<file path="src/rtl/pi_pkg.sv">
// rtl/pi_pkg.sv - shared mode encodings and width helpers for the PI controller
package pi_pkg;

   localparam logic [1:0] MODE_RUN    = 2'b00;
   localparam logic [1:0] MODE_HOLD   = 2'b01;
   localparam logic [1:0] MODE_MANUAL = 2'b10;

   // Gain products: (GAIN_W+1) zero-extended gain times (DATA_W+1) error delta
   function automatic int prod_w(input int data_w, input int gain_w);
      return data_w + gain_w + 2;
   endfunction

   // Accumulator: one extra bit over the product so u_out + sum1 cannot overflow
   function automatic int acc_w(input int data_w, input int gain_w);
      return data_w + gain_w + 3;
   endfunction

endpackage

</file>
<file path="src/rtl/sat_clamp.sv">
// rtl/sat_clamp.sv - combinational clamp of a wide signed value into the output range
module sat_clamp #(
   parameter int IN_W  = 20,
   parameter int OUT_W = 9,
   parameter int MIN   = -256,
   parameter int MAX   = 255
) (
   input  logic signed [IN_W-1:0]  i_val,
   output logic signed [OUT_W-1:0] o_val,
   output logic                    o_hi,
   output logic                    o_lo
);

   localparam logic signed [IN_W-1:0] L_MAX = IN_W'(MAX);
   localparam logic signed [IN_W-1:0] L_MIN = IN_W'(MIN);

   // Compare against both rails and pick the rail or the in-range value
   always_comb begin
      o_hi  = (i_val > L_MAX);
      o_lo  = (i_val < L_MIN);
      o_val = OUT_W'(i_val);
      if (o_hi) begin
         o_val = OUT_W'(L_MAX);
      end else if (o_lo) begin
         o_val = OUT_W'(L_MIN);
      end
   end

endmodule

</file>
<file path="src/rtl/pi_controller_sat.sv">
// rtl/pi_controller_sat.sv - two-stage incremental PI controller with clamp and bumpless manual mode
module pi_controller_sat
   import pi_pkg::*;
#(
   parameter int DATA_W  = 9,
   parameter int GAIN_W  = 8,
   parameter int SHIFT   = 0,
   parameter int KP_RST  = 104,
   parameter int KI_RST  = 3,
   parameter int OUT_MAX = 2**(DATA_W-1) - 1,
   parameter int OUT_MIN = -(2**(DATA_W-1))
) (
   input  logic                     clk,
   input  logic                     reset,
   input  logic signed [DATA_W-1:0] e_in,
   input  logic                     e_valid,
   input  logic [1:0]               mode,
   input  logic signed [DATA_W-1:0] u_manual,
   input  logic [GAIN_W-1:0]        kp_in,
   input  logic [GAIN_W-1:0]        ki_in,
   input  logic                     gain_load,
   output logic signed [DATA_W-1:0] u_out,
   output logic                     u_valid,
   output logic                     sat_hi,
   output logic                     sat_lo
);

   localparam int DE_W   = DATA_W + 1;
   localparam int PROD_W = prod_w(DATA_W, GAIN_W);
   localparam int ACC_W  = acc_w(DATA_W, GAIN_W);

   logic [GAIN_W-1:0]        r_kp;
   logic [GAIN_W-1:0]        r_ki;
   logic signed [DATA_W-1:0] r_e_prev;
   logic signed [PROD_W-1:0] r_sum1;
   logic [1:0]               r_mode;
   logic signed [DATA_W-1:0] r_man;
   logic                     r_v1;
   logic signed [DATA_W-1:0] r_u_out;
   logic                     r_u_valid;
   logic                     r_sat_hi;
   logic                     r_sat_lo;

   logic signed [DE_W-1:0]   w_de;
   logic signed [PROD_W-1:0] w_p;
   logic signed [PROD_W-1:0] w_i;
   logic signed [PROD_W-1:0] w_sum1;
   logic signed [ACC_W-1:0]  w_acc;
   logic signed [ACC_W-1:0]  w_clamp_in;
   logic signed [DATA_W-1:0] w_clamped;
   logic                     w_hi;
   logic                     w_lo;

   // Stage-1 arithmetic: error delta and the two gain products, gains treated as unsigned
   always_comb begin
      w_de   = DE_W'(e_in) - DE_W'(r_e_prev);
      w_p    = PROD_W'(signed'({1'b0, r_kp})) * PROD_W'(w_de);
      w_i    = PROD_W'(signed'({1'b0, r_ki})) * PROD_W'(e_in);
      w_sum1 = w_p + w_i;
   end

   // Gain registers; a sample on the same edge as a load still sees the old gains
   always_ff @(posedge clk) begin
      if (reset) begin
         r_kp <= GAIN_W'(KP_RST);
         r_ki <= GAIN_W'(KI_RST);
      end else if (gain_load) begin
         r_kp <= kp_in;
         r_ki <= ki_in;
      end
   end

   // Stage 1: capture the gain sum with its mode and manual value; e_prev tracks every mode
   always_ff @(posedge clk) begin
      if (reset) begin
         r_e_prev <= '0;
         r_sum1   <= '0;
         r_mode   <= MODE_RUN;
         r_man    <= '0;
         r_v1     <= 1'b0;
      end else begin
         r_v1 <= e_valid;
         if (e_valid) begin
            r_e_prev <= e_in;
            r_sum1   <= w_sum1;
            r_mode   <= mode;
            r_man    <= u_manual;
         end
      end
   end

   // Stage-2 candidate: integrate in RUN, take the manual value in MANUAL
   always_comb begin
      w_acc      = ACC_W'(r_u_out) + ACC_W'(r_sum1 >>> SHIFT);
      w_clamp_in = w_acc;
      if (r_mode == MODE_MANUAL) begin
         w_clamp_in = ACC_W'(r_man);
      end
   end

   sat_clamp #(
      .IN_W  (ACC_W),
      .OUT_W (DATA_W),
      .MIN   (OUT_MIN),
      .MAX   (OUT_MAX)
   ) u_sat_clamp (
      .i_val (w_clamp_in),
      .o_val (w_clamped),
      .o_hi  (w_hi),
      .o_lo  (w_lo)
   );

   // Stage 2: commit the clamped value so the integrator state never winds up past a rail
   always_ff @(posedge clk) begin
      if (reset) begin
         r_u_out   <= '0;
         r_u_valid <= 1'b0;
         r_sat_hi  <= 1'b0;
         r_sat_lo  <= 1'b0;
      end else begin
         r_u_valid <= r_v1;
         if (r_v1) begin
            case (r_mode)
               MODE_RUN, MODE_MANUAL: begin
                  r_u_out  <= w_clamped;
                  r_sat_hi <= w_hi;
                  r_sat_lo <= w_lo;
               end
               default: begin
                  r_sat_hi <= 1'b0;
                  r_sat_lo <= 1'b0;
               end
            endcase
         end
      end
   end

   assign u_out   = r_u_out;
   assign u_valid = r_u_valid;
   assign sat_hi  = r_sat_hi;
   assign sat_lo  = r_sat_lo;

endmodule

</file>
<file path="config.mk">
export PLATFORM = asap7
export DESIGN_NAME = pi_controller_sat
export DESIGN_NICKNAME = d
export VERILOG_FILES = /design/src/rtl/pi_pkg.sv /design/src/rtl/sat_clamp.sv /design/src/rtl/pi_controller_sat.sv
export SDC_FILE = /design/constraint.sdc
export NUM_CORES = 1
export LEC_CHECK = 0
export BUFFER_PORTS_ARGS = -buffer_cell BUFx2_ASAP7_75t_R
export CAP_MARGIN = 20
export CORE_MARGIN = 1
export CORE_UTILIZATION = 46
export CORNER = BC
export DETAILED_ROUTE_END_ITERATION = 6
export PLACE_DENSITY = 0.75
export SLEW_MARGIN = 10
export SYNTH_ARGS = -nofsm -noshare
export SYNTH_HDL_FRONTEND = slang
export SYNTH_SLANG_ARGS = --single-unit
</file>
<file path="constraint.sdc">
# times in ps, capacitances in fF
create_clock -name clk -period 1211 [get_ports clk]
set_clock_uncertainty 5 [all_clocks]
set_input_delay 121.1 -clock clk [delete_from_list [all_inputs] [get_ports clk]]
set_output_delay 121.1 -clock clk [all_outputs]
set_load 2 [all_outputs]
</file>
==> results of run 1 <==
==> placed cells by master, fill, tap and decap left out, drive strengths merged, types with 3 or more instances in the layout <==
cell	n
FA	126
NAND2	77
OA211	70
OR2	44
MAJ	30
OA22	5
NOR3	6
OA31	4
NOR2	86
AOI221	6
AND3	28
XNOR2	73
AND2	108
OAI21	14
AOI211	5
OR5	7
INV	229
AND4	11
OR3	29
OA21	21
BUF	67
XOR2	56
AOI21	10
OR4	18
AO211	5
DFFHQN	68
AO32	4
AO221	5
NAND3	3
AO21	51
==> worst max-delay path, delay by kind of cell <==
family	cells	cell delay, ps
fa+ha+maj	11	500
buf+inv	5	76
xor+xnor	1	34
compound gates	9	188
simple gates	3	82
==> final timing paths <==
kind	from	endpoint	slack [ps]	cells past startpoint
max reg2reg	r_e_prev[0]$_SDFFE_PP0P_	r_sum1[17]$_SDFFE_PP0P_	280	28
min reg2reg	r_v1$_SDFF_PP0_	u_valid$_SDFF_PP0_	39	1
min	r_v1$_SDFF_PP0_	u_valid$_SDFF_PP0_	39	1
max	e_in[0]	r_sum1[17]$_SDFFE_PP0P_	236	29
==> cell families (layout without fill, tap and decap cells) <==
group                    count (synthesis)  after routing  share of synthesized area (%)
AND/OR/NAND/NOR                        418            418                          25.36
buffers and inverters                  305            298                          10.77
AO/OA/AOI/OAI                          211            211                          17.06
adder cells (fa/ha/maj)                156            156                          19.77
XOR/XNOR                               129            129                          13.82
flip-flops                              68             68                          13.22
==> cells in the mapped netlist, drive strengths merged <==
| master | count | area share (%) |
|---|---|---|
| XNOR2 | 73 | 7.8 |
| OA221 | 2 | 0.31 |
| OA211 | 70 | 5.4 |
| AOI21 | 10 | 0.78 |
| INV | 229 | 6.7 |
| AO32 | 4 | 0.31 |
| NOR2 | 86 | 5.0 |
| MAJ | 30 | 2.6 |
| AND4 | 11 | 0.77 |
| AO21 | 51 | 3.0 |
| AO31 | 2 | 0.31 |
| OA22 | 5 | 0.49 |
| XOR2 | 56 | 6.0 |
| OR3 | 29 | 1.7 |
| AOI211 | 5 | 0.58 |
| NAND2 | 77 | 4.6 |
| BUF | 76 | 4.1 |
| OR5 | 7 | 0.54 |
| AND2 | 108 | 6.3 |
| AO221 | 5 | 0.49 |
| FA | 126 | 17 |
| OR4 | 18 | 1.2 |
| AO222 | 1 | 0.12 |
| NAND3 | 3 | 0.32 |
| AOI22 | 2 | 0.19 |
| OA31 | 4 | 0.58 |
| AO22 | 2 | 0.17 |
| AOI221 | 6 | 0.82 |
| NOR3 | 6 | 0.64 |
| OAI22 | 2 | 0.19 |
| OA21 | 21 | 1.4 |
| AO211 | 5 | 0.78 |
| AND3 | 28 | 1.6 |
| OAI21 | 14 | 1.1 |
| OR2 | 44 | 2.6 |
| DFFHQN | 68 | 13 |
| AND5 | 1 | 0.078 |
==> metal layers <==
metal  up-vias  wire [um]
M7           -          0
M6           0          0
M5           0         39
M4          31        237
M3         453       1464
M2        5808       1019
M1        3802          -
==> flip-flops by register name, summed over array words and instances (netlist names) <==
| signal | count |
|---|---|
| sat_hi | 1 |
| u_out | 9 |
| r_kp | 8 |
| r_v1 | 1 |
| r_ki | 8 |
| r_sum1 | 19 |
| r_e_prev | 9 |
| r_mode | 2 |
| sat_lo | 1 |
| u_valid | 1 |
| r_man | 9 |
==> area by class of cell <==
type | count | area share (%)
clock buffers | 14 | 1.664
clock inverters | 2 | 0.4137
inverters | 229 | 6.497
multi-input cells | 914 | 73.53
flip-flops and latches | 68 | 12.79
well taps | 132 | 2.482
repair buffers | 53 | 2.623
==> stage by stage <==
step | hold slack [ps] | cell area, um^2 | cells | setup slack [ps] | util (%)
after floorplan | 35.39 | 150.0 | 1287 | 309.6 | -
after global placement | 39.13 | 151.5 | 1394 | 196.3 | 47.27
after detailed placement | 39.87 | 151.8 | 1396 | 181.2 | 47.38
after CTS | 38.26 | 155.1 | 1412 | 234.7 | 48.39
after global routing | 40.63 | 155.1 | 1412 | 196.4 | 48.39
final | 38.68 | 155.1 | 1412 | 236.4 | 48.39
==> run summary, run 1 <==
Status: finished clean
Postcts setup bufs: 0
Drt drc: 0
Core Region: 320.4 um^2
CTS Hold Buffers Added: 0
Gr usage total: 8.619%
Fmax achieved: 1.026 GHz
CP Max Fanout: 17
WL final: 2760 um
Die H: 20.06 um
Std cell rows: 66
Post-synthesis register bit count: 68
IO buf count: 51
Final hold vios: 0
Register area: 19.83 um^2
CTS resizes: 0
Global-route wire length before repair: 4602 um
Nets: 1441
Max-slew headroom: 29.37%
Clk root buf: BUFx4
Die ar.: 402.3 um^2
Largest net degree at the start of global routing: 65
Cells after synthesis: 1287
RSZ-0062 raised after global routing: false
Min Tclk post-route: 974.6 ps
Crit path launch type: input port
Final period util: 80.48%
Die Wd: 20.06 um
Setup violators final: 0
Arrival time worst endpoint: 1009 ps
First-pass iteration count of the detailed router: 4
Avg WL per Cell: 1.955 um
Slowest stage cell, crit path: FAx1
Final ANT Viol Nets: 0
I/O pin count: 52
CP Capture Type: flip-flop
CP Data Required Time: 1245 ps
Grt M4 use: 2.193%
Via count: 10090
Total of fill cells in the finished design: 1571
CTS Sinks: 68
Via-per-instance ratio: 7.149
Highest cell delay on the worst timing path: 134 ps
Synthesized cell area: 150.0 um^2
CTS Buf Count: 9
Fraction of layout cells with a size suffix above 1: 38.75%
GP Congestion: 0.5807
Number of global-route vias before repair: 9717
Latest clock arrival within the worst-skew pair: 51 ps
Setup TNS: 0 ps
Most Used Layer, Global Route: M2
Starting Density: 46.81%
Yosys warns: 1
Count of cell types in the netlist: 46
Clock slew at reported path FFs: 18 ps
Seq/Total Area, Yosys: 13.22%
CTS tree: built
Mapped Avg Cell Area: 0.1165 um^2
M3 Usage GRT: 18.69%
Clock tree buffer depth: 2
Initial drt markers: 292
M2 Use GR: 19.54%
Max Cap Viol: 0
Crit path top cell by count: FAx1
Final HPWL DP: 2289 um
Area delta synth->final: 3.373%
Syn_nets: 1453
H-tree depth: 3
Area of the multi-input gates: 114.0 um^2
Antenna cells: 0
Worst Hold Class: reg2reg
Slew Limit Fails: 0
CP Class: in2reg
Worst slew pin tran: 226.0 ps
Gr ovfl total: 0
Power of run 1 is not shown: default switching activity piles up to over one toggle a cycle in this logic, so the estimate is an artifact.
==> inputs of run 2 (changes only) <==
PLACE_DENSITY = 0.77   (was 0.75)
clock period = 855 ps   (was 1211 ps; I/O delays follow)
==> run 2 against run 1 <==
  * Via count increased by 1.1%
  * Clock-buffer cell count unchanged
  * Final cell count increased by 1.1%
  * Critical endpoint is now r_sum1[16]$_SDFFE_PP0P_
==> run summary, run 2 (synthesis results as in run 1) <==
Worst slew pin tran: 241.3 ps (was 226.0 ps)
Gr usage total: 8.550% (was 8.619%)
CP Data Required Time: 892 ps (was 1245 ps)
Crit path launch type: flip-flop (was input port)
Die H: 20.06 um (unchanged)
Gr ovfl total: 0 (unchanged)
Fraction of layout cells with a size suffix above 1: 39.61% (was 38.75%)
Final non-filler cell total: 1427 (was 1412)
PnR worst setup slack: 41.00 ps (was 236.4 ps)
Global-route wire length before repair: 4589 um (was 4602 um)
Setup violators final: 0 (unchanged)
Commonest non-fill, non-tap cell in the layout: INVx1 (unchanged)
Most frequent cells in the layout: 224 x INVx1, 126 x FAx1, 107 x AND2x2 (was 225 x INVx1, 126 x FAx1, 108 x AND2x2)
Fmax achieved: 1.229 GHz
Nets: 1457 (was 1441)
Area delta synth->final: 4.160% (was 3.373%)
Number of global-route vias before repair: 9705 (was 9717)
Antenna cells: 0 (unchanged)
Final period util: 95.20%
Die ar.: 402.3 um^2 (unchanged)
Avg WL per Cell: 1.926 um (was 1.955 um)
Inst Count DP: 1406 (was 1396)
WL final: 2749 um (was 2760 um)
Final HPWL DP: 2226 um (was 2289 um)
CP Class: reg2reg (was in2reg)
Initial drt markers: 232 (was 292)
Clk root buf: BUFx4 (unchanged)
Starting Density: 46.81% (unchanged)
Worst Hold Class: reg2reg (unchanged)
Clock slew at reported path FFs: 20 ps (was 18 ps)
CTS Buf Count: 9 (unchanged)
H-tree depth: 3 (unchanged)
Status: finished clean (unchanged)
Crit path top cell by count: FAx1 (unchanged)
Slew Limit Fails: 0 (unchanged)
Core Region: 320.4 um^2 (unchanged)
GP Congestion: 0.5819 (was 0.5807)
Max FFs per register: 19 (unchanged)
Std cell rows: 66 (unchanged)
Min Tclk post-route: 814.0 ps
I/O pin count: 52 (unchanged)
Total of fill cells in the finished design: 1580 (was 1571)
CTS Sinks: 68 (unchanged)
Latest clock arrival within the worst-skew pair: 51 ps (about the same)
CTS tree: built (unchanged)
RSZ-0062 raised after global routing: false (unchanged)
Clock tree buffer depth: 2 (unchanged)
Drt drc: 0 (unchanged)
Final hold vios: 0 (unchanged)
Via count: 10200 (was 10090)
Slowest stage cell, crit path: FAx1 (unchanged)
Arrival time worst endpoint: 851 ps (was 1009 ps)
First-pass iteration count of the detailed router: 4 (unchanged)
Largest Register: r_sum1 (unchanged)
CP Capture Type: flip-flop (unchanged)
Setup TNS: 0 ps (unchanged)
Via-per-instance ratio: 7.149 (about the same)
Largest net degree at the start of global routing: 65 (unchanged)
Highest cell delay on the worst timing path: 66 ps (was 134 ps)
CTS Hold Buffers Added: 0 (unchanged)
Setup slack after placement: -13.80 ps (was 181.2 ps)
CP Max Fanout: 11 (was 17)
IO buf count: 51 (unchanged)
Max Cap Viol: 0 (unchanged)
Max-slew headroom: 24.60% (was 29.37%)
Die Wd: 20.06 um (unchanged)
Final ANT Viol Nets: 0 (unchanged)
## run 2: per-layer routing
metal / track usage [%] / vias up / wire length [um]
M3: 18.36 / 563 / 1438
M5: 0.9532 / 2 / 30
M7: 0 / - / 0
M6: 0 / 0 / 0
M2: 19.73 / 5765 / 994
M1: - / 3834 / -
M4: 2.126 / 37 / 286
## run 2: worst paths after layout
path | from | to | slack [ps] | depth (start not counted)
hold reg to reg | r_v1$_SDFF_PP0_ | u_valid$_SDFF_PP0_ | 37 | 1
setup reg to reg | r_e_prev[0]$_SDFFE_PP0P_ | r_sum1[16]$_SDFFE_PP0P_ | 41 | 30
hold / removal | r_v1$_SDFF_PP0_ | u_valid$_SDFF_PP0_ | 37 | 1
setup / recovery | r_e_prev[0]$_SDFFE_PP0P_ | r_sum1[16]$_SDFFE_PP0P_ | 41 | 30
## run 2: area by class of cell
cell class / count / area (um^2) / share of cell area (%)
clock inverters: 1 / 0.1166 / 0.07465
flip-flops and latches: 68 / 19.83 / 12.69
well taps: 132 / 3.849 / 2.464
multi-input cells: 914 / 114.1 / 73.05
inverters: 229 / 10.09 / 6.458
clock buffers: 14 / 2.697 / 1.726
repair buffers: 69 / 5.526 / 3.537
## run 2: critical path: cells and delay by family (launching register included)
family / cells / cell delay [ps]
compound gates: 3 / 51
fa+ha+maj: 13 / 424
buf+inv: 6 / 102
flops: 1 / 58
simple gates: 8 / 160
## run 2: stage by stage
step	cell area [um^2]	util (%)	hold slack [ps]
finish	156.2	48.76	36.82
floorplan	150.2	-	35.39
detailed placement	152.7	47.64	38.77
CTS	155.5	48.52	37.08
global placement	152.7	47.64	39.29
global route	156.2	48.76	40.02
## run 2: what timing repair did
action / in CTS / in global routing
gates resized for setup: 0 / 0
setup endpoints to repair: 0 / 2
setup buffers: 0 / 4
Power of run 2 is left out for the same reason.
